Note: the PDK is modified. The flow below ran on ASAP7 with modified .lib files, in which the cells' delays, pin capacitances and power were randomly rescaled. The results are therefore not those of the original ASAP7. The other PDK files (.lef, .gds, wire RC) are unchanged.

File: src/rtl/quantser_pkg.sv
// Shared types and constants for the quantser bit-plane collection path.
package quantser_pkg;

    localparam int BDOUTMAX  = 32;
    localparam int QS_N      = 64;
    localparam int QS_BWADDR = 12;

    typedef enum logic [0:0] {
        IDLE,
        COLLECT
    } qcoll_state_t;

    typedef struct packed {
        logic [QS_BWADDR-1:0] addr;
        logic [QS_N-1:0]      data;
    } plane_word_t;

endpackage

File: src/rtl/quantser_collector_plane_fifo.sv
// Synchronous FIFO for address-tagged bit-plane words; a pop frees room for a
// push in the same cycle, and the head reads as zero while the FIFO is empty.
module plane_fifo #(
    parameter int W     = 8,
    parameter int DEPTH = 4
) (
    input  logic         clk,
    input  logic         clr,
    input  logic         push,
    input  logic         pop,
    input  logic [W-1:0] wdata,
    output logic [W-1:0] rdata,
    output logic         full,
    output logic         empty
);

    localparam int AW = $clog2(DEPTH);

    logic [W-1:0] mem [DEPTH];
    logic [AW:0]  wptr;
    logic [AW:0]  rptr;
    logic         do_push;
    logic         do_pop;

    // Pointers carry one extra wrap bit to tell full from empty.
    assign empty   = (wptr == rptr);
    assign full    = (wptr[AW] != rptr[AW]) && (wptr[AW-1:0] == rptr[AW-1:0]);
    assign do_pop  = pop && !empty;
    assign do_push = push && (!full || do_pop);

    always_ff @(posedge clk or posedge clr) begin
        if (clr) begin
            wptr <= '0;
            rptr <= '0;
        end else begin
            if (do_push) wptr <= wptr + 1'b1;
            if (do_pop)  rptr <= rptr + 1'b1;
        end
    end

    always_ff @(posedge clk) begin
        if (do_push) mem[wptr[AW-1:0]] <= wdata;
    end

    assign rdata = empty ? '0 : mem[rptr[AW-1:0]];

endmodule

File: src/rtl/quantser_collector.sv
// Packs serialized quantser lane bits into address-tagged bit-plane words and
// buffers them toward activation memory through a valid/ready write port.
module quantser_collector #(
    parameter int N         = 64,
    parameter int BDOUTMAX  = 32,
    parameter int BWADDR    = 12,
    parameter int FIFODEPTH = 4
) (
    input  logic                        clk,
    input  logic                        clr,
    input  logic                        start,
    input  logic [$clog2(BDOUTMAX)-1:0] bdout,
    input  logic [BWADDR-1:0]           baseaddr,
    input  logic [N-1:0]                sin,
    output logic                        wrvalid,
    input  logic                        wrready,
    output logic [N-1:0]                wrdata,
    output logic [BWADDR-1:0]           wraddr,
    output logic                        busy,
    output logic                        done,
    output logic                        err,
    output logic                        ovf
);

    import quantser_pkg::*;

    localparam int BW = $clog2(BDOUTMAX);
    localparam int FW = BWADDR + N;

    qcoll_state_t      state;
    qcoll_state_t      state_nxt;
    logic [BW-1:0]     planeidx;
    logic [BW-1:0]     nplanes_m1;
    logic [BWADDR-1:0] base;
    logic              last;
    logic              push;
    logic              accept;
    logic              drop;
    logic              fifo_full;
    logic              fifo_empty;
    logic [FW-1:0]     push_word;
    logic [FW-1:0]     head_word;

    assign accept    = (state == IDLE) && start;
    assign push      = (state == COLLECT);
    assign last      = (planeidx == nplanes_m1);
    // Address wraps modulo 2^BWADDR by construction of the adder width.
    assign push_word = {base + BWADDR'(planeidx), sin};
    assign drop      = push && fifo_full && !(wrready && !fifo_empty);

    always_comb begin
        state_nxt = state;
        case (state)
            IDLE:    if (start) state_nxt = COLLECT;
            COLLECT: if (last)  state_nxt = IDLE;
            default: state_nxt = IDLE;
        endcase
    end

    always_ff @(posedge clk or posedge clr) begin
        if (clr) begin
            state    <= IDLE;
            planeidx <= '0;
            done     <= 1'b0;
            err      <= 1'b0;
            ovf      <= 1'b0;
        end else begin
            state <= state_nxt;
            done  <= push && last;
            if (start && state == COLLECT) err <= 1'b1;
            if (drop) ovf <= 1'b1;
            // Dropped words still consume their plane slot.
            if (accept)             planeidx <= '0;
            else if (push && !last) planeidx <= planeidx + 1'b1;
        end
    end

    always_ff @(posedge clk) begin
        if (accept) begin
            nplanes_m1 <= bdout;
            base       <= baseaddr;
        end
    end

    plane_fifo #(
        .W     (FW),
        .DEPTH (FIFODEPTH)
    ) u_fifo (
        .clk   (clk),
        .clr   (clr),
        .push  (push),
        .pop   (wrready),
        .wdata (push_word),
        .rdata (head_word),
        .full  (fifo_full),
        .empty (fifo_empty)
    );

    assign wrvalid          = !fifo_empty;
    assign {wraddr, wrdata} = head_word;
    assign busy             = (state == COLLECT);

endmodule

File: config.mk
export PLATFORM = asap7
export DESIGN_NAME = quantser_collector
export DESIGN_NICKNAME = d
export VERILOG_FILES = /design/src/rtl/quantser_pkg.sv /design/src/rtl/quantser_collector_plane_fifo.sv /design/src/rtl/quantser_collector.sv
export SDC_FILE = /design/constraint.sdc
export NUM_CORES = 1
export LEC_CHECK = 0
export ABC_AREA = 1
export ABC_CLOCK_PERIOD_IN_PS = 590
export BUFFER_PORTS_ARGS = -buffer_cell BUFx2_ASAP7_75t_R
export CAP_MARGIN = 40
export CORE_MARGIN = 2
export CORE_UTILIZATION = 45
export CORNER = TC
export DETAILED_ROUTE_END_ITERATION = 10
export GPL_ROUTABILITY_DRIVEN = 0
export PLACE_DENSITY_LB_ADDON = 0.3
export SLEW_MARGIN = 20
export SYNTH_ARGS = -nofsm -noshare
export SYNTH_HDL_FRONTEND = slang
export SYNTH_HIERARCHICAL = 1
export SYNTH_MINIMUM_KEEP_SIZE = 0
export SYNTH_SLANG_ARGS = --single-unit
export TC_NLDM_LIB_FILES = /design/modified/asap7sc7p5t_AO_RVT_TT_nldm_211120.lib /design/modified/asap7sc7p5t_INVBUF_RVT_TT_nldm_220122.lib /design/modified/asap7sc7p5t_OA_RVT_TT_nldm_211120.lib /design/modified/asap7sc7p5t_SIMPLE_RVT_TT_nldm_211120.lib /design/modified/asap7sc7p5t_SEQ_RVT_TT_nldm_220123.lib
File: constraint.sdc
# times in ps, capacitances in fF
create_clock -name clk -period 590 [get_ports clk]
set_input_delay 147.5 -clock clk [delete_from_list [all_inputs] [get_ports clk]]
set_output_delay 147.5 -clock clk [all_outputs]
set_load 1 [all_outputs]
File: asap7_excerpts/config.mk
# Excerpt of asap7/config.mk
# A value set with ?= is a default, which the design's own settings replace.
export DONT_USE_CELLS          = *x1p*_ASAP7* *xp*_ASAP7*
export DONT_USE_CELLS          += SDF* ICG*
export IO_PLACER_H             ?= M4
export IO_PLACER_V             ?= M5
export PLACE_DENSITY ?= 0.60
export MIN_ROUTING_LAYER       ?= M2
export MIN_CLK_ROUTING_LAYER   ?= M4
export MAX_ROUTING_LAYER       ?= M7
File: asap7_excerpts/tech.lef
# Excerpt of asap7/lef/asap7_tech_1x_201209.lef
LAYER M2
  TYPE ROUTING ;
  DIRECTION HORIZONTAL ;
  WIDTH 0.018 ;
  PITCH 0.045 0.036 ;
END M2
LAYER M3
  TYPE ROUTING ;
  DIRECTION VERTICAL ;
  PITCH 0.036 ;
  WIDTH 0.018 ;
END M3
LAYER M4
  TYPE ROUTING ;
  DIRECTION HORIZONTAL ;
  PITCH 0.048 ;
  WIDTH 0.024 ;
END M4
LAYER M5
  TYPE ROUTING ;
  DIRECTION VERTICAL ;
  PITCH 0.048 ;
  WIDTH 0.024 ;
END M5
LAYER M6
  TYPE ROUTING ;
  DIRECTION HORIZONTAL ;
  PITCH 0.064 ;
  WIDTH 0.032 ;
END M6
LAYER M7
  TYPE ROUTING ;
  DIRECTION VERTICAL ;
  PITCH 0.064 ;
  WIDTH 0.032 ;
  TYPE ROUTING ;
  DIRECTION VERTICAL ;
END M7
# Excerpt of asap7/lef/asap7sc7p5t_28_R_1x_220121a.lef
SITE asap7sc7p5t
  CLASS CORE ;
  SIZE 0.054 BY 0.270 ;
END asap7sc7p5t
File: asap7_excerpts/setRC.tcl
# Excerpt of asap7/setRC.tcl
# Resistance in kohm and capacitance in fF, per um of wire. Final timing uses extracted values instead.
set_layer_rc -layer M2 -resistance 4.62311E-02 -capacitance 1.84542E-01
set_layer_rc -layer M3 -resistance 3.63251E-02 -capacitance 1.53955E-01
set_layer_rc -layer M4 -resistance 2.03083E-02 -capacitance 1.89434E-01
set_layer_rc -layer M5 -resistance 1.93005E-02 -capacitance 1.71593E-01
set_layer_rc -layer M6 -resistance 1.18619E-02 -capacitance 1.76146E-01
set_layer_rc -layer M7 -resistance 1.25311E-02 -capacitance 1.47030E-01
set_wire_rc -signal -resistance 3.23151E-02 -capacitance 1.73323E-01
set_wire_rc -clock -resistance 5.13971E-02 -capacitance 1.44549E-01
File: asap7_excerpts/modified/cells.lib
/* Modified .lib (not the original ASAP7 values) */
/* An excerpt, not the whole library; the values are the modified ones that the flow read. It holds,
   for a selection of cell families, the type with the most instances after synthesis of the first
   run. It also covers part of the worst setup path after synthesis of the first run. Some of that
   path's arcs have their delay table, with only the index points near the path's slews and loads.
   Of an arc's conditions, only those that set its delay on the path are kept. Further tables are
   examples, with their first few index points only. All files have the units and conditions of the
   first. Everything else is left out. */
/* /design/modified/asap7sc7p5t_AO_RVT_TT_nldm_211120.lib (modified) */
library (asap7sc7p5t_AO_RVT_TT_nldm_211120) {
  delay_model : table_lookup;
  capacitive_load_unit (1,ff);
  leakage_power_unit : "1pW";
  time_unit : "1ps";
  voltage_unit : "1V";
  nom_voltage : 0.7;
  lu_table_template (delay_template_7x7_x1) {
    variable_1 : input_net_transition;
    variable_2 : total_output_net_capacitance;
  }
  power_lut_template (power_template_7x7_x1) {
    variable_1 : input_transition_time;
    variable_2 : total_output_net_capacitance;
  }
  cell (AO21x1_ASAP7_75t_R) {
    area : 0.08748;
    leakage_power () {
      value : 208.693;
    }
    pin (Y) {
      direction : output;
      function : "(A1 * A2) + (B)";
      timing () {
        related_pin : "B";
        timing_sense : positive_unate;
        timing_type : combinational;
        when : "(!A1 * A2)";
        cell_fall (delay_template_7x7_x1) {
          index_1 ("10, 20, 40, 80, 160");
          index_2 ("0.72, 1.44");
          values ( \
            "38.6022, 43.9423", \
            "43.0804, 48.385", \
            "50.648, 56.1314", \
            "61.5108, 67.2485", \
            "77.1939, 83.3418" \
          );
        }
      }
      internal_power () {
        related_pin : "B";
        when : "(!A1 * !A2)";
        rise_power (power_template_7x7_x1) {
          index_1 ("5, 10, 20");
          index_2 ("0.72, 1.44");
          values ( \
            "0.0970291, 0.100921", \
            "0.0930355, 0.0967075", \
            "0.0891226, 0.0922173" \
          );
        }
      }
    }
    pin (A1) {
      direction : input;
      capacitance : 0.722832;
    }
    pin (A2) {
      direction : input;
      capacitance : 0.741026;
    }
    pin (B) {
      direction : input;
      capacitance : 0.741958;
    }
  }
}
/* /design/modified/asap7sc7p5t_INVBUF_RVT_TT_nldm_220122.lib (modified) */
library (asap7sc7p5t_INVBUF_RVT_TT_nldm_211120) {
  lu_table_template (delay_template_7x7_x1) {
    variable_1 : input_net_transition;
    variable_2 : total_output_net_capacitance;
  }
  cell (BUFx2_ASAP7_75t_R) {
    area : 0.0729;
    leakage_power () {
      value : 259.209;
    }
    pin (Y) {
      direction : output;
      function : "A";
      timing () {
        related_pin : "A";
        timing_sense : positive_unate;
        timing_type : combinational;
        cell_fall (delay_template_7x7_x1) {
          index_1 ("20, 40, 80");
          index_2 ("5.76, 11.52");
          values ( \
            "55.707, 72.7254", \
            "67.3479, 84.2567", \
            "83.6954, 100.787" \
          );
        }
      }
    }
    pin (A) {
      direction : input;
      capacitance : 0.486194;
    }
  }
  cell (BUFx3_ASAP7_75t_R) {
    area : 0.08748;
    pin (Y) {
      direction : output;
      function : "A";
      timing () {
        related_pin : "A";
        timing_sense : positive_unate;
        timing_type : combinational;
        cell_rise (delay_template_7x7_x1) {
          index_1 ("20, 40, 80");
          index_2 ("5.76, 11.52");
          values ( \
            "46.9121, 60.4845", \
            "56.2533, 69.9967", \
            "68.8311, 82.5851" \
          );
        }
      }
    }
    pin (A) {
      direction : input;
      capacitance : 0.572927;
    }
  }
  cell (INVx1_ASAP7_75t_R) {
    area : 0.04374;
    leakage_power () {
      value : 130.967;
    }
    pin (Y) {
      direction : output;
      function : "!A";
    }
    pin (A) {
      direction : input;
      capacitance : 0.564134;
    }
  }
  cell (INVx2_ASAP7_75t_R) {
    area : 0.05832;
    pin (Y) {
      direction : output;
      function : "!A";
      timing () {
        related_pin : "A";
        timing_sense : negative_unate;
        timing_type : combinational;
        cell_fall (delay_template_7x7_x1) {
          index_1 ("10, 20, 40");
          index_2 ("1.44, 2.88");
          values ( \
            "12.2803, 16.5301", \
            "16.1198, 21.802", \
            "21.1677, 29.0215" \
          );
        }
      }
    }
    pin (A) {
      direction : input;
      capacitance : 1.08546;
    }
  }
}
/* /design/modified/asap7sc7p5t_OA_RVT_TT_nldm_211120.lib (modified) */
library (asap7sc7p5t_OA_RVT_TT_nldm_211120) {
  lu_table_template (delay_template_7x7_x1) {
    variable_1 : input_net_transition;
    variable_2 : total_output_net_capacitance;
  }
  cell (OA21x2_ASAP7_75t_R) {
    area : 0.10206;
    leakage_power () {
      value : 364.535;
    }
    pin (Y) {
      direction : output;
      function : "(A1 * B) + (A2 * B)";
      timing () {
        related_pin : "A1";
        timing_sense : positive_unate;
        timing_type : combinational;
        cell_rise (delay_template_7x7_x1) {
          index_1 ("5, 10");
          index_2 ("1.44, 2.88, 5.76");
          values ( \
            "37.2318, 43.7415, 55.0401", \
            "39.9163, 46.4216, 57.7062" \
          );
        }
      }
    }
    pin (A1) {
      direction : input;
      capacitance : 0.621246;
    }
    pin (A2) {
      direction : input;
      capacitance : 0.655078;
    }
    pin (B) {
      direction : input;
      capacitance : 0.641372;
    }
  }
}
/* /design/modified/asap7sc7p5t_SIMPLE_RVT_TT_nldm_211120.lib (modified) */
library (asap7sc7p5t_SIMPLE_RVT_TT_nldm_211120) {
  lu_table_template (delay_template_7x7_x1) {
    variable_1 : input_net_transition;
    variable_2 : total_output_net_capacitance;
  }
  power_lut_template (power_template_7x7_x1) {
    variable_1 : input_transition_time;
    variable_2 : total_output_net_capacitance;
  }
  cell (AND2x2_ASAP7_75t_R) {
    area : 0.08748;
    leakage_power () {
      value : 368.474;
    }
    pin (Y) {
      direction : output;
      function : "(A * B)";
      timing () {
        related_pin : "B";
        timing_sense : positive_unate;
        timing_type : combinational;
        cell_rise (delay_template_7x7_x1) {
          index_1 ("10, 20, 40");
          index_2 ("1.44, 2.88");
          values ( \
            "22.0941, 25.8798", \
            "25.2946, 29.0523", \
            "30.6449, 34.4945" \
          );
        }
      }
    }
    pin (A) {
      direction : input;
      capacitance : 0.492993;
    }
    pin (B) {
      direction : input;
      capacitance : 0.536848;
    }
  }
  cell (FAx1_ASAP7_75t_R) {
    area : 0.20412;
    leakage_power () {
      value : 485.913;
    }
    pin (CON) {
      direction : output;
      function : "(!A * !B) + (!A * !CI) + (!B * !CI)";
      timing () {
        related_pin : "A";
        timing_sense : negative_unate;
        timing_type : combinational;
        cell_rise (delay_template_7x7_x1) {
          index_1 ("5, 10");
          index_2 ("0.72, 1.44, 2.88");
          values ( \
            "20.9836, 27.1391, 39.3827", \
            "22.7315, 28.9457, 41.1744" \
          );
        }
      }
    }
    pin (SN) {
      direction : output;
      function : "(A * B * !CI) + (A * !B * CI) + (!A * B * CI) + (!A * !B * !CI)";
    }
    pin (A) {
      direction : input;
      capacitance : 2.13754;
    }
    pin (B) {
      direction : input;
      capacitance : 2.33615;
    }
    pin (CI) {
      direction : input;
      capacitance : 1.74852;
    }
  }
  cell (NAND2x1_ASAP7_75t_R) {
    area : 0.08748;
    leakage_power () {
      value : 265.495;
    }
    pin (Y) {
      direction : output;
      function : "(!A) + (!B)";
      timing () {
        related_pin : "B";
        timing_sense : negative_unate;
        timing_type : combinational;
        cell_rise (delay_template_7x7_x1) {
          index_1 ("20, 40");
          index_2 ("0.72, 1.44, 2.88");
          values ( \
            "13.0422, 16.4443, 22.1985", \
            "17.4204, 22.0621, 29.2885" \
          );
        }
      }
      internal_power () {
        related_pin : "B";
        rise_power (power_template_7x7_x1) {
          index_1 ("5, 10");
          index_2 ("0.72, 1.44, 2.88");
          values ( \
            "0.228796, 0.237897, 0.245269", \
            "0.219795, 0.226926, 0.235174" \
          );
        }
      }
    }
    pin (A) {
      direction : input;
      capacitance : 1.36645;
    }
    pin (B) {
      direction : input;
      capacitance : 1.36666;
    }
  }
  cell (NOR2x1_ASAP7_75t_R) {
    area : 0.08748;
    leakage_power () {
      value : 242.906;
    }
    pin (Y) {
      direction : output;
      function : "(!A * !B)";
      timing () {
        related_pin : "A";
        timing_sense : negative_unate;
        timing_type : combinational;
        cell_rise (delay_template_7x7_x1) {
          index_1 ("5, 10, 20");
          index_2 ("0.72, 1.44");
          values ( \
            "11.7751, 15.3347", \
            "13.6828, 17.2705", \
            "16.7116, 20.7038" \
          );
        }
      }
    }
    pin (A) {
      direction : input;
      capacitance : 1.3218;
    }
    pin (B) {
      direction : input;
      capacitance : 1.34268;
    }
  }
  cell (OR2x2_ASAP7_75t_R) {
    area : 0.08748;
    leakage_power () {
      value : 384.476;
    }
    pin (Y) {
      direction : output;
      function : "(A) + (B)";
      timing () {
        related_pin : "A";
        timing_sense : positive_unate;
        timing_type : combinational;
        cell_rise (delay_template_7x7_x1) {
          index_1 ("5, 10");
          index_2 ("1.44, 2.88");
          values ( \
            "20.9329, 24.7499", \
            "22.9289, 26.7639" \
          );
        }
      }
    }
    pin (A) {
      direction : input;
      capacitance : 0.491515;
    }
    pin (B) {
      direction : input;
      capacitance : 0.505141;
    }
  }
  cell (TIEHIx1_ASAP7_75t_R) {
    area : 0.04374;
    leakage_power () {
      value : 1.67475;
    }
    pin (H) {
      direction : output;
      function : "1";
    }
  }
  cell (XOR2x2_ASAP7_75t_R) {
    area : 0.16038;
    leakage_power () {
      value : 576.701;
    }
    pin (Y) {
      direction : output;
      function : "(A * !B) + (!A * B)";
      timing () {
        related_pin : "A";
        timing_sense : positive_unate;
        timing_type : combinational;
        when : "!B";
        cell_rise (delay_template_7x7_x1) {
          index_1 ("5, 10");
          index_2 ("1.44, 2.88, 5.76");
          values ( \
            "34.716, 40.6036, 50.6941", \
            "36.534, 42.4176, 52.508" \
          );
        }
      }
    }
    pin (A) {
      direction : input;
      capacitance : 1.25234;
    }
    pin (B) {
      direction : input;
      capacitance : 1.32196;
    }
  }
}
/* /design/modified/asap7sc7p5t_SEQ_RVT_TT_nldm_220123.lib (modified) */
library (asap7sc7p5t_SEQ_RVT_TT_nldm_220123) {
  lu_table_template (delay_template_7x7) {
    variable_1 : input_net_transition;
    variable_2 : total_output_net_capacitance;
  }
  power_lut_template (passive_power_template_7x1) {
    variable_1 : input_transition_time;
  }
  cell (DFFASRHQNx1_ASAP7_75t_R) {
    area : 0.37908;
    pin (QN) {
      direction : output;
      function : "IQN";
      timing () {
        related_pin : "CLK";
        timing_sense : non_unate;
        timing_type : rising_edge;
        cell_rise (delay_template_7x7) {
          index_1 ("5, 10");
          index_2 ("0.72, 1.44, 2.88");
          values ( \
            "66.1589, 72.8497, 83.8521", \
            "68.3838, 75.0723, 86.0822" \
          );
        }
      }
    }
    pin (CLK) {
      direction : input;
      capacitance : 0.59714;
    }
    pin (D) {
      direction : input;
      capacitance : 0.724566;
    }
    pin (RESETN) {
      direction : input;
      capacitance : 0.954329;
    }
    pin (SETN) {
      direction : input;
      capacitance : 1.39249;
    }
    ff (IQN,IQNN) {
      clear : "!SETN";
      clocked_on : "CLK";
      next_state : "!D";
      preset : "!RESETN";
    }
  }
  cell (DFFHQNx1_ASAP7_75t_R) {
    area : 0.2916;
    leakage_power () {
      value : 537.585;
    }
    pin (QN) {
      direction : output;
      function : "IQN";
    }
    pin (CLK) {
      direction : input;
      capacitance : 0.612409;
      internal_power () {
        when : "(!D * !QN)";
        fall_power (passive_power_template_7x1) {
          index_1 ("5, 10, 20");
          values ( \
            "0.579575, 0.576109, 0.570151" \
          );
        }
      }
    }
    pin (D) {
      direction : input;
      capacitance : 0.72088;
    }
    ff (IQN,IQNN) {
      clocked_on : "CLK";
      next_state : "!D";
    }
  }
}
(results with the modified .lib)
After elaboration in Yosys (flattened, before gate mapping):

Memory sizes are Yosys's and may differ from the RTL's.
Cells that the tools add are included.

* logic and storage cells: 42
* memories kept: 1
* output and inout port bits: 81
* memory bits (writable): 304
* input port bits: 85
* register bits after elaboration: 32

* equality and inequality tests: 4
* mux-type cells: 8
* bitwise gates (word level): 1
* add/sub/neg operators: 4
* reduce and logical (&&, ||, !) cells: 15

Memory list
* u_fifo.mem: depth 4, width 76, rd ports 1, clocked after memory_dff 0, wr ports 1, RTL line quantser_collector_plane_fifo.sv:19 `logic [W-1:0] mem [DEPTH];`

Operators by type and width (number)
* 76-bit two-way mux: 1
* 12-bit by 5-bit adder with 12-bit output: 1
* 5-bit two-way mux: 2
* 1-bit logical AND: 9
* 3-bit by 1-bit adder with 3-bit output, second input constant: 2
* 5-bit by 1-bit adder with 5-bit output, second input constant: 1
* 5-bit == test: 1
* 1-bit logical NOT: 4
* 1-bit two-way mux: 4
* 3-bit == test: 1
* 2-bit == test: 1
* 1-bit case mux with 2 select lines: 1
* 2-bit nonzero test: 1
* 1-bit logical OR: 1
* 1-bit != test: 1
* 1-bit NOT: 1

Logic depth before layout (Yosys ltp):

Gate-level depths: netlist of the first run.

* depth in word-level cells: 7
* depth in mapped cells: 14
* mapped depth without buffers: 12

Cells and area by module:

Netlist of the first run, hierarchy kept.

By module, submodules not included
* plane_fifo: area an instance 277.151 um2, instances 1, seq. area each 90.921 um2, cells an instance 2269
* quantser_collector: area an instance 26.550 um2, instances 1, seq. area each 8.369 um2, cells an instance 211

Worst setup path before layout of the first run:

No wires, ideal clock.

* path kind: reg-to-output
* start point: register u_fifo.rptr[1]
* end point: output port wrdata[47]
* arrival: 412.6 ps
* cell stages (with the launch flop): 9
* path buffers: 3
* required time: 442.5 ps
* setup slack: 29.9 ps
* path through: DFFASRHQNx1 -> BUFx3 -> INVx2 -> BUFx2 -> BUFx2 -> AO21x1 -> AO21x1 -> NAND2x1 -> AND2x2

* word-level cells in the longest chain between the ends: 2
* elaborated cells on any way between the ends: 3
* classes of those cells: 1 x eq/ne; 1 x mux; 1 x memory

RTL lines
* from (decl): RTL line quantser_collector_plane_fifo.sv:21 `logic [AW:0] rptr;`
* from (signal assigned): RTL line quantser_collector_plane_fifo.sv:37 `if (do_pop) rptr <= rptr + 1'b1;`
* memory 4 x 76 bit / 3-bit == test (equally long branches)
* 76-bit two-way mux *: RTL line quantser_collector_plane_fifo.sv:45 `assign rdata = empty ? '0 : mem[rptr[AW-1:0]];`
* to (decl): RTL line quantser_collector.sv:17 `output logic [N-1:0] wrdata,`

Every way passes the cells marked *; elsewhere a longest branch is shown, timed or not.

Worst setup path after layout of the first run:

* start point: register u_fifo.rptr[0]
* end point: output port wraddr[0]

* word-level cells in the longest chain between the ends: 2
* elaborated cells on any way between the ends: 3
* classes of those cells: 1 x eq/ne; 1 x mux; 1 x memory

RTL lines
* memory 4 x 76 bit / 3-bit == test (equally long branches)
* 76-bit two-way mux *: RTL line quantser_collector_plane_fifo.sv:45
* to (decl): RTL line quantser_collector.sv:18 `output logic [BWADDR-1:0] wraddr,`

Marks and branches as above.

Use of the excerpt's cells after synthesis of the first run:

Cells by type
* NAND2x1: number 751, area of all instances 65.697 um2
* INVx1: number 333, area of all instances 14.565 um2
* DFFHQNx1: number 321, area of all instances 93.604 um2
* AO21x1: number 317, area of all instances 27.731 um2
* BUFx2: number 157, area of all instances 11.445 um2
* AND2x2: number 87, area of all instances 7.611 um2
* DFFASRHQNx1: number 15, area of all instances 5.686 um2
* XOR2x2: number 11, area of all instances 1.764 um2
* BUFx3: number 11, area of all instances 0.962 um2
* NOR2x1: number 9, area of all instances 0.787 um2
* OA21x2: number 6, area of all instances 0.612 um2
* OR2x2: number 6, area of all instances 0.525 um2
* INVx2: number 5, area of all instances 0.292 um2
* TIEHIx1: number 2, area of all instances 0.087 um2
* FAx1: number 1, area of all instances 0.204 um2
* other types (21): number 448, area of all instances 72.127 um2
* total: number 2480, area of all instances 303.701 um2

Cell delays on the worst setup path before layout of the first run:

No wires, ideal clock.

* path kind: reg-to-output
* launch clock arrival: 0.0 ps

Arc by arc
* DFFASRHQNx1: pins CLK -> QN, transitions rise -> rise, slew at the input 0.0 ps, fanout 1, load 0.57 fF, cell delay 62.6 ps, arrival at the output 62.6 ps
* BUFx3: pins A -> Y, transitions rise -> rise, slew at the input 22.7 ps, fanout 9, load 5.85 fF, cell delay 48.4 ps, arrival at the output 111.0 ps
* INVx2: pins A -> Y, transitions rise -> fall, slew at the input 37.3 ps, fanout 5, load 2.43 fF, cell delay 25.7 ps, arrival at the output 136.6 ps
* BUFx2: pins A -> Y, transitions fall -> fall, slew at the input 28.0 ps, fanout 10, load 6.65 fF, cell delay 63.0 ps, arrival at the output 199.6 ps
* BUFx2: pins A -> Y, transitions fall -> fall, slew at the input 46.7 ps, fanout 10, load 7.42 fF, cell delay 75.0 ps, arrival at the output 274.6 ps
* AO21x1: pins B -> Y, transitions fall -> fall, slew at the input 51.9 ps, fanout 1, load 0.74 fF, cell delay 54.0 ps, arrival at the output 328.6 ps
* AO21x1: pins B -> Y, transitions fall -> fall, slew at the input 19.9 ps, fanout 1, load 1.37 fF, cell delay 47.8 ps, arrival at the output 376.4 ps
* NAND2x1: pins B -> Y, transitions fall -> rise, slew at the input 26.2 ps, fanout 1, load 0.54 fF, cell delay 13.4 ps, arrival at the output 389.9 ps
* AND2x2: pins B -> Y, transitions rise -> rise, slew at the input 15.5 ps, fanout 1, load 1.00 fF, cell delay 22.7 ps, arrival at the output 412.6 ps

* arrival: 412.6 ps
* required time: 442.5 ps
* setup slack: 29.9 ps

(results with the modified .lib)
==> metrics, run 1 <==
max-slew violation count=0; sum of net half-perimeters after detailed placement=4400 µm; Initial Util=0.457; detailed-route wire length=6640 µm; clock input transition at the sequential cells of the worst setup and hold paths=31 ps; root cell of the clock tree=BUFx8; global-route total usage across every layer=0.0866; CTS max path bufs=3; post-detailed-placement cell area=308 µm²; I/O pin count=166; Seq cells post-synth=336; Setup crit end kind=primary output; Final ANT Viol Nets=0; leakage power of the design=600 nW; main area contributors after synthesis=DFFHQNx1 31%, NAND2x1 22%, NAND3x1 17%; top achievable clock speed=1350 MHz; worst skew pair latency=175 ps; Tcrit/Tclk final=1.25; Port Buffer Count=165; Clock Sinks=336; area of the core=665 µm²; Final Skew=16.4 ps; number of fill cells=3,379; final standard cell count with taps included and fillers excluded=2,810; Power Density=18,100 nW/µm²; pin count of the biggest net entering global routing=43; result of the run=finished, violations left; net total in the final layout=2,640; Hold Violations, Final=0; area taken by flip-flops and latches=99.3 µm²; clock tree from TritonCTS=built; mean post-synth cell area=0.122 µm²; Max-Cap Viols=0; Wirelength per Cell=2.36 µm; area of all placed cells without fillers=325 µm²; total number of placement rows=95; unrepaired setup endpoints after global routing=yes; number of vias in the routed layout=19,000; Max-Slew Margin vs Limit=0.209; path type of the worst min-delay path=primary input to asynchronous set/reset pin; Netlist Area Pre-Place=304 µm²; Slew @ Worst Pin=253 ps; antenna cells=0; H-tree depth=1; cell with the most instances after synthesis=NAND2x1; DRC errors left=0; critical path start-end classification=flop to primary output; area of combinational cells with multiple inputs=162 µm²; maximum net fanout on the critical path=25; final period demand of the worst path=740 ps; library cells used by synthesis=36; part of the Yosys area used for sequential elements=0.327; kind of launch point of the worst setup path=flop; Placed Cells incl. Taps=2,743; average via count per standard cell=6.78; violated checks=negative setup slack; Warnings, synthesis=33; router iterations before antenna repair=4; area share of the leading cell type in the synthesized netlist=0.308; Synth area leader=DFFHQNx1; arrival time of the worst setup path=593 ps; Setup-failing EPs final=88; first-pass GRT wire length=10,100 µm; number of global-route vias before repair=18,100; largest vdd supply drop=6.00 mV; height of the die=30.0 µm; grt total ovfl=0; top post-synthesis cells by count=751 x NAND2x1, 333 x INVx1, 321 x DFFHQNx1, 320 x NAND3x1, 317 x AO21x1; number of DRC markers in iteration 0=349; CTS Buf Count=24; die area=899 µm²; required time of the worst setup path=443 ps; die boundary width=30.0 µm; minimum setup slack in the final design=-150 ps; post-synthesis instance total=2,480; share of cells above drive strength 1=0.183; Main synth FF type=DFFHQNx1; proportion of register bits with asynchronous set or reset after synthesis=0.0446; growth of design area from synthesis to finish=7.04%
[final cells by class]
class	instances	area share
sequential	336	0.305
tap	238	0.0213
multi-input combinational	1553	0.498
clock buffer	37	0.0292
tie	15	0.00202
timing repair buffer	283	0.0932
inverter	341	0.0474
clock inverter	7	0.00296
[report_power, final]
part	internal [mW]	switching (mW)	leakage, nW
logic	1.46	2.28	391
registers	1.33	0.221	179
clock network	0.285	0.300	30.6
[metrics by stage]
step	TNS [ps]	util	power (mW)	setup slack, ps	hold WS [ps]
finish	-10846	0.489	5.87	-150	14.6
floorplan	0	-	4.79	29.9	94.4
detailed placement	-221	0.463	5.18	-13.0	96.6
global route	-12542	0.489	6.09	-170	5.79
CTS	-10849	0.486	5.87	-146	5.49
global placement	-42.6	0.463	5.15	-3.60	96.8
[worst max-delay path, stage by stage, from the launching register on]
cell and delay [ps]:
DFFASRHQNx1 100, BUFx6f 63, BUFx12f 56, AO21x1 58, AO21x1 49, NAND2x1 19, AND2x2 23, BUFx2 32
[cells by family after synthesis]
logic type / share of synthesized area
and+or+nand+nor: 0.428
buffers and inverters: 0.140
DFF: 0.327
AOI/OAI and AO/OA: 0.0941
xor gates and xnor gates: 0.00965
adders and majority gates: 0.00110
other: 0.000288
[cell usage in the layout, fill, tap and decap left out, drive strengths merged]
cell / count
OAI21: 2
INV: 347
NAND2: 759
BUF: 320
OR2: 6
DFFHQN: 321
NOR2: 11
MAJ: 1
XOR2: 14
DFFASRHQN: 15
XNOR2: 4
AND4: 2
CKINVDC: 1
AO21: 317
FA: 1
OR3: 1
AND3: 20
AND2: 88
NAND3: 321
OA21: 6
TIEHI: 15
[routing by layer]
layer,up-vias,track usage,wire (µm)
M6,0,0,0
M3,785,0.173,3120
M2,10500,0.212,2820
M5,0,0.0161,196
M4,126,0.0200,497
M7,-,0,0
M1,7663,-,-
[path summary, 6_finish.rpt]
kind                                              from                           to  slack (ps)  cells past startpoint
setup / recovery            u_fifo/rptr[0]$_DFFE_PP0P_                    wraddr[0]        -150                      7
hold / removal                                     clr   u_fifo/rptr[0]$_DFFE_PP0P_          15                      2
setup reg to reg            u_fifo/rptr[0]$_DFFE_PP0P_  u_fifo/mem[3][62]$_DFFE_PP_          -4                     11
hold reg to reg            u_fifo/mem[0][23]$_DFFE_PP_  u_fifo/mem[0][23]$_DFFE_PP_          97                      3
max in group asynchronous                          clr              err$_DFFE_PP0P_         496                      2
min in group clk                           baseaddr[2]            base[2]$_DFFE_PP_          19                      2
[registers in the layout, indices dropped and copies added (netlist names)]
signal and flops:
planeidx 5, done 1, u_fifo/mem 304, u_fifo/wptr 3, ovf 1, busy 1, u_fifo/rptr 3, base 12
err 1, nplanes_m1 5
[timing repair]
item,in CTS,in global routing
pin swaps,11,12
gates cloned,10,2
setup buffers,7,5
hold buffers,0,0
gates resized for setup,84,27
setup endpoints to repair,78,78
Power figures use the tool's default switching activity.
==> run 2, diff against run 1 <==
- CORE_ASPECT_RATIO: not set -> 1.25
- CORE_UTILIZATION: 45 -> 50
- SETUP_SLACK_MARGIN: not set -> 5.0
(results with the modified .lib)
==> run 2 against run 1 <==
First-iteration DRC count decreased by 14%; power increased by 4.8%; final cell count decreased by 0.78%; fmax decreased by 1.6%; largest power group unchanged; non-clock buffer count increased by 15; the flow still finishes with violations (negative setup slack); utilization increased by 6.8 points.
==> metrics, run 2 (same netlist as run 1, synthesis figures left out) <==
unrepaired setup endpoints after global routing=yes; global-route total usage across every layer=0.0954 (+0.00878); final period demand of the worst path=753 ps (+12.2 ps); I/O pin count=166 (unchanged); most frequent standard cell in the layout excluding fill and tap cells=NAND2x1; maximum net fanout on the critical path=31 (+24%); growth of design area from synthesis to finish=9.85%; CTS Buf Count=23 (-4.2%); Tcrit/Tclk final=1.28 (+0.0207); router iterations before antenna repair=4 (unchanged); number of global-route vias before repair=18,500 (+2.6%); minimum setup slack in the final design=-163 ps (-12.2 ps); result of the run=finished, violations left; Power Density=18,400 nW/µm² (+2.1%); Clock Sinks=336 (unchanged); H-tree depth=1 (unchanged); Final Skew=17.6 ps (+1.22 ps); Setup-failing EPs final=77 (-13%); top library cells by usage in the layout, fill and taps aside=749 x NAND2x1, 329 x INVx1, 321 x DFFHQNx1; Initial Util=0.507 (+0.0499); CTS max path bufs=3 (unchanged); Total Negative Setup Slacks=-11,298 ps (-452 ps); total net switching power=2.88 mW (+3.0%); logic gate share of total power=0.661 (+0.024); clock tree from TritonCTS=built; first-pass GRT wire length=10,200 µm (+0.77%); CP cell instances=BUFx6f > BUFx16f > AO21x1 > AO21x1 > NAND2x1 > AND2x2 > BUFx6f; violated checks=negative setup slack; worst stage delay on the critical path=99 ps (about the same); share of total power in sequential cells=0.251 (-0.013); path type of the worst min-delay path=primary input to flop; max-slew violation count=0 (unchanged); Final ANT Viol Nets=0 (unchanged); Crit path max-delay family=buffers and inverters; total number of placement rows=101 (+6.3%); worst skew pair latency=176 ps (about the same); number of DRC markers in iteration 0=299 (-14%); switching power share of the total=0.469 (-0.00801); hold slack=20.5 ps (+5.92 ps); area of the core=599 µm² (-9.9%); grt total ovfl=0 (unchanged); root cell of the clock tree=BUFx8; Max-Cap Viols=0 (unchanged); Port Buffer Count=165 (unchanged); net total in the final layout=2,656 (+0.61%); critical path's slowest cell=DFFASRHQNx1; clock input transition at the sequential cells of the worst setup and hold paths=31 ps (about the same); Slew @ Worst Pin=241 ps (-11.8 ps); average via count per standard cell=6.90 (+1.8%); antenna cells=0 (unchanged); clock group share of total power=0.088 (-0.012); Hold Violations, Final=0 (unchanged); DRC errors left=0 (unchanged); flip-flop count of the largest register, all copies and words added=304 (unchanged); height of the die=31.6 µm (+5.3%); leakage power of the design=632 nW (+5.4%); pin count of the biggest net entering global routing=43 (unchanged); critical path start-end classification=flop to primary output; WP buf/inv=3 (unchanged); sum of net half-perimeters after detailed placement=4280 µm (-2.6%); largest vdd supply drop=9.26 mV (+54%); detailed-route wire length=6720 µm (+1.2%); top achievable clock speed=1330 MHz (-1.6%); number of vias in the routed layout=19,200 (+1.0%); Wirelength per Cell=2.41 µm (+2.0%); die area=822 µm² (-8.6%); Max-Slew Margin vs Limit=0.246 (+0.0368); kind of launch point of the worst setup path=flop; Setup crit end kind=primary output; share of cells above drive strength 1=0.187 (+0.00442); die boundary width=26.0 µm (-13%); required time of the worst setup path=443 ps (about the same); Int Pwr=3.26 mW (+6.4%); arrival time of the worst setup path=605 ps (+12 ps)
-- run 2: worst paths after layout --
check / to / startpoint / slack, ps / depth (start not counted)
max in group asynchronous: planeidx[0]$_DFFE_PP0P_ / clr / 470 / 3
max: wrdata[6] / u_fifo/rptr[0]$_DFFE_PP0P_ / -163 / 7
min reg2reg: u_fifo/mem[3][63]$_DFFE_PP_ / u_fifo/mem[3][63]$_DFFE_PP_ / 97 / 3
min in group asynchronous: u_fifo/rptr[2]$_DFFE_PP0P_ / clr / 44 / 3
min: base[0]$_DFFE_PP_ / baseaddr[0] / 20 / 2
max reg2reg: u_fifo/mem[0][0]$_DFFE_PP_ / u_fifo/rptr[0]$_DFFE_PP0P_ / 16 / 11
-- run 2: power by group through the flow --
stage                     Clock, mW  Sequential, mW  Combinational, mW
after global routing          0.562            1.57               4.22
after CTS                     0.542            1.55               3.95
final                         0.539            1.55               4.06
after floorplan                   0            1.54               3.26
after detailed placement          0            1.58               3.58
after global placement            0            1.58               3.55
-- run 2: metal layers --
| metal | global-route usage | vias to the layer above | wire length [µm] | share of wire |
|---|---|---|---|---|
| M2 | 0.215 | 10500 | 2580 | 0.38 |
| M3 | 0.208 | 875 | 3420 | 0.51 |
| M1 | - | 7694 | - | - |
| M6 | 0 | 0 | 0 | 0 |
| M5 | 0.0174 | 0 | 164 | 0.024 |
| M4 | 0.0194 | 129 | 553 | 0.082 |
| M7 | 0 | - | 0 | 0 |
-- run 2: area by class of cell --
type / instances / area [µm²]
tie cells: 15 / 0.656
well taps: 202 / 5.89
inverters: 341 / 15.5
clock buffers: 30 / 7.95
fillers: 2990 / 266
multi-input cells: 1553 / 163
flip-flops and latches: 336 / 99.3
clock inverters: 11 / 1.18
repair inverters: 2 / 0.437
repair buffers: 298 / 39.3
-- run 2: through the flow --
stage / utilization / setup WS [ps] / power, mW / instance area [µm²] / std cells
2_1_floorplan: - / 29.9 / 4.79 / 304 / 2493
3_3_place_gp: 0.511 / 13.8 / 5.13 / 306 / 2703
3_5_place_dp: 0.511 / 11.9 / 5.16 / 306 / 2703
4_1_cts: 0.550 / -145 / 6.04 / 329 / 2783
5_1_grt: 0.557 / -170 / 6.35 / 334 / 2788
6_report: 0.557 / -163 / 6.15 / 334 / 2788
-- run 2: timing repair --
action,CTS,global route
endpoints found under the hold margin,3,0
pin swaps,36,21
hold buffers,1,0
resized for setup,242,83
endpoints found under the setup margin,78,113
setup buffers,10,3
gates cloned,28,2
==> run 3, diff against run 2 <==
- ABC_AREA: 1 -> not set
- CORE_UTILIZATION: 50 -> 60
(results with the modified .lib)
==> run 3 against run 2 <==
The flow still finishes with violations (negative setup slack); power is 20% lower; via count is 13% lower; die area is 29% lower; fmax is 0.70% higher; count of clock-buffer cells in the layout stayed put; first-iteration DRC count is 25% higher; largest power group unchanged.
==> metrics, run 3 <==
result of the run=finished, violations left; violated checks=negative setup slack; required time of the worst setup path=443 ps (about the same); top achievable clock speed=1340 MHz (+0.70%); maximum net fanout on the critical path=38 (+23%); post-synthesis instance total=1,810 (-27%); Tcrit/Tclk final=1.27 (-0.00881); sum of net half-perimeters after detailed placement=3420 µm (-20%); number of buffers inserted for hold repair after clock tree synthesis=0 (-1); Final ANT Viol Nets=0 (unchanged); router iterations before antenna repair=4 (unchanged); Crit path max-delay family=buffers and inverters; flip-flop count of the largest register, all copies and words added=304 (unchanged); Max-Slew Margin vs Limit=0.307 (+0.0613); Design Power=4.89 mW (-20%); main area contributors after synthesis=DFFHQNx1 38%, AOI21x1 7.4%, OA211x2 7.3%; CP cell instances=BUFx6f > BUFx10 > OA211x2 > OA21x2 > BUFx3; pin count of the biggest net entering global routing=78 (+81%); path type of the worst min-delay path=primary input to asynchronous set/reset pin; CTS max path bufs=3 (unchanged); number of global-route vias before repair=15,300 (-17%); Warnings, synthesis=33 (unchanged); average via count per standard cell=8.01 (+16%); area share of the leading cell type in the synthesized netlist=0.384 (+0.0762); largest vdd supply drop=8.67 mV (-6.3%); DRC errors left=0 (unchanged); CTS Buf Count=21 (-8.7%); hold slack=17.5 ps (-2.99 ps); most frequent standard cell in the layout excluding fill and tap cells=DFFHQNx1; WP buf/inv=3 (unchanged); mean post-synth cell area=0.135 µm² (+9.9%); area of the core=397 µm² (-34%); Netlist Area Pre-Place=243 µm² (-20%); Setup-failing EPs final=77 (unchanged); final standard cell count with taps included and fillers excluded=2,088 (-25%); arrival time of the worst setup path=600 ps (-5 ps); worst skew pair latency=168 ps (-8 ps); first-pass GRT wire length=8240 µm (-19%); height of the die=26.5 µm (-16%); number of vias in the routed layout=16,700 (-13%); Main synth FF type=DFFHQNx1; clock input transition at the sequential cells of the worst setup and hold paths=33 ps (+2 ps); kind of launch point of the worst setup path=flop; detailed-route wire length=5360 µm (-20%); grt total ovfl=0 (unchanged); I/O pin count=166 (unchanged); global routing usage on M4=0.0274 (+0.00800); max-slew violation count=0 (unchanged); top library cells by usage in the layout, fill and taps aside=321 x DFFHQNx1, 172 x INVx1, 162 x NAND2x1; root cell of the clock tree=BUFx8; net total in the final layout=1,997 (-25%); Slew @ Worst Pin=222 ps (-19.6 ps); H-tree depth=1 (unchanged); Clock Sinks=336 (unchanged); unrepaired setup endpoints after global routing=yes; critical path's slowest cell=DFFASRHQNx1; top post-synthesis cells by count=321 x DFFHQNx1, 175 x INVx1, 162 x NAND2x1, 161 x OA21x2, 154 x AOI21x1; Initial Util=0.613 (+0.107); M3 Resource Use GR=0.232 (+0.0238); growth of design area from synthesis to finish=7.20%; antenna cells=0 (unchanged); Wirelength per Cell=2.57 µm (+6.7%); clock tree from TritonCTS=built; total number of placement rows=82 (-19%); global-route total usage across every layer=0.107 (+0.0119); Total Negative Setup Slacks=-11,255 ps (+42.8 ps); final period demand of the worst path=747 ps (-5.20 ps); Setup crit end kind=primary output; Final Skew=17.0 ps (-0.643 ps); Seq cells post-synth=336 (unchanged); die area=584 µm² (-29%); busiest layer in global routing=M2; Synth area leader=DFFHQNx1; critical path start-end classification=flop to primary output; area of all placed cells without fillers=261 µm² (-22%); worst stage delay on the critical path=92 ps (-7 ps); Placed Cells incl. Taps=2,035 (-25%); post-detailed-placement cell area=247 µm² (-19%); Port Buffer Count=165 (unchanged); Max-Cap Viols=0 (unchanged); leakage power of the design=481 nW (-24%); die boundary width=22.0 µm (-15%); share of cells above drive strength 1=0.417 (+0.230); cell with the most instances after synthesis=DFFHQNx1; library cells used by synthesis=42 (+17%); Power Density=18,700 nW/µm² (+1.7%); M2 track demand over resource=0.236 (+0.0209); Hold Violations, Final=0 (unchanged); minimum setup slack in the final design=-157 ps (+5.20 ps); setup slack on the worst flop-to-flop path=17 ps (about the same); proportion of register bits with asynchronous set or reset after synthesis=0.0446 (unchanged); part of the Yosys area used for sequential elements=0.408 (+0.0809); number of DRC markers in iteration 0=373 (+25%)
[run 3: cell types whose count changed in the layout (fill, tap and decap cells not counted), sizes merged, moves of 8 or more]
cell / change
AO21: -76
NAND3: -321
NAND2: -596
AND3: +68
BUF: -58
AND2: -83
AOI21: +154
OA21: +155
OA211: +153
XNOR2: +8
OR3: +81
INV: -168
[run 3: timing repair]
item | 4_1_cts | 5_1_grt
endpoints found under the hold margin | 0 | 0
setup buffers | 4 | 0
pin swaps | 36 | 35
cloned | 13 | 0
setup endpoints to repair | 77 | 105
resized for setup | 96 | 29
[run 3: final cells by class]
class	instances	area (µm²)
tap	164	4.78
inverter	179	8.54
fill	2088	136
timing repair inverter	1	0.117
multi-input combinational	1117	115
timing repair buffer	240	24.7
sequential	336	99.3
clock buffer	30	7.86
tie	15	0.656
clock inverter	6	0.437
[run 3: worst reg2reg max path: stages (launching register included)]
cell and delay (ps):
DFFASRHQNx1 124, BUFx6f 83, XNOR2x2 61, AND4x1 44, NOR2x1 26, BUFx4 101, OA21x2 117
[run 3: path summary, 6_finish.rpt]
path | start | endpoint | cells after the start
max in group asynchronous | clr | planeidx[2]$_DFFE_PP0P_ | 2
hold reg to reg | ovf$_DFFE_PP0P_ | ovf$_DFFE_PP0P_ | 2
setup / recovery | u_fifo/rptr[1]$_DFFE_PP0P_ | wrdata[7] | 5
setup reg to reg | u_fifo/rptr[0]$_DFFE_PP0P_ | u_fifo/mem[3][54]$_DFFE_PP_ | 6
min in group clk | baseaddr[11] | base[11]$_DFFE_PP_ | 2
hold / removal | clr | u_fifo/wptr[0]$_DFFE_PP0P_ | 2
[run 3: logic make-up (layout without fill, tap and decap cells)]
group	after synthesis	in the layout	share of synthesized area
AOI/OAI and AO/OA	718	718	0.316
xor gates and xnor gates	27	27	0.0178
adders and majority gates	5	5	0.00299
buffers and inverters	356	456	0.121
DFF	336	336	0.408
other	2	15	0.000359
and+or+nand+nor	366	367	0.133
[run 3: through the flow]
step | utilization | setup WS (ps)
detailed placement | 0.623 | 21.0
floorplan | - | 40.1
CTS | 0.656 | -155
finish | 0.658 | -157
global route | 0.658 | -170
global placement | 0.623 | 21.8
[run 3: routing by layer]
layer / routed length, µm / share of wire / vias to the layer above
M1: - / - / 6340
M2: 1900 / 0.35 / 9206
M3: 2730 / 0.51 / 1033
M4: 576 / 0.11 / 138
M5: 157 / 0.029 / 2
M6: 0 / 0 / 0
M7: 0 / 0 / -
[run 3: power breakdown]
group	internal (mW)	switching, mW
logic	1.34	1.44
clock network	0.232	0.273
registers	1.33	0.270
total	2.90	1.99
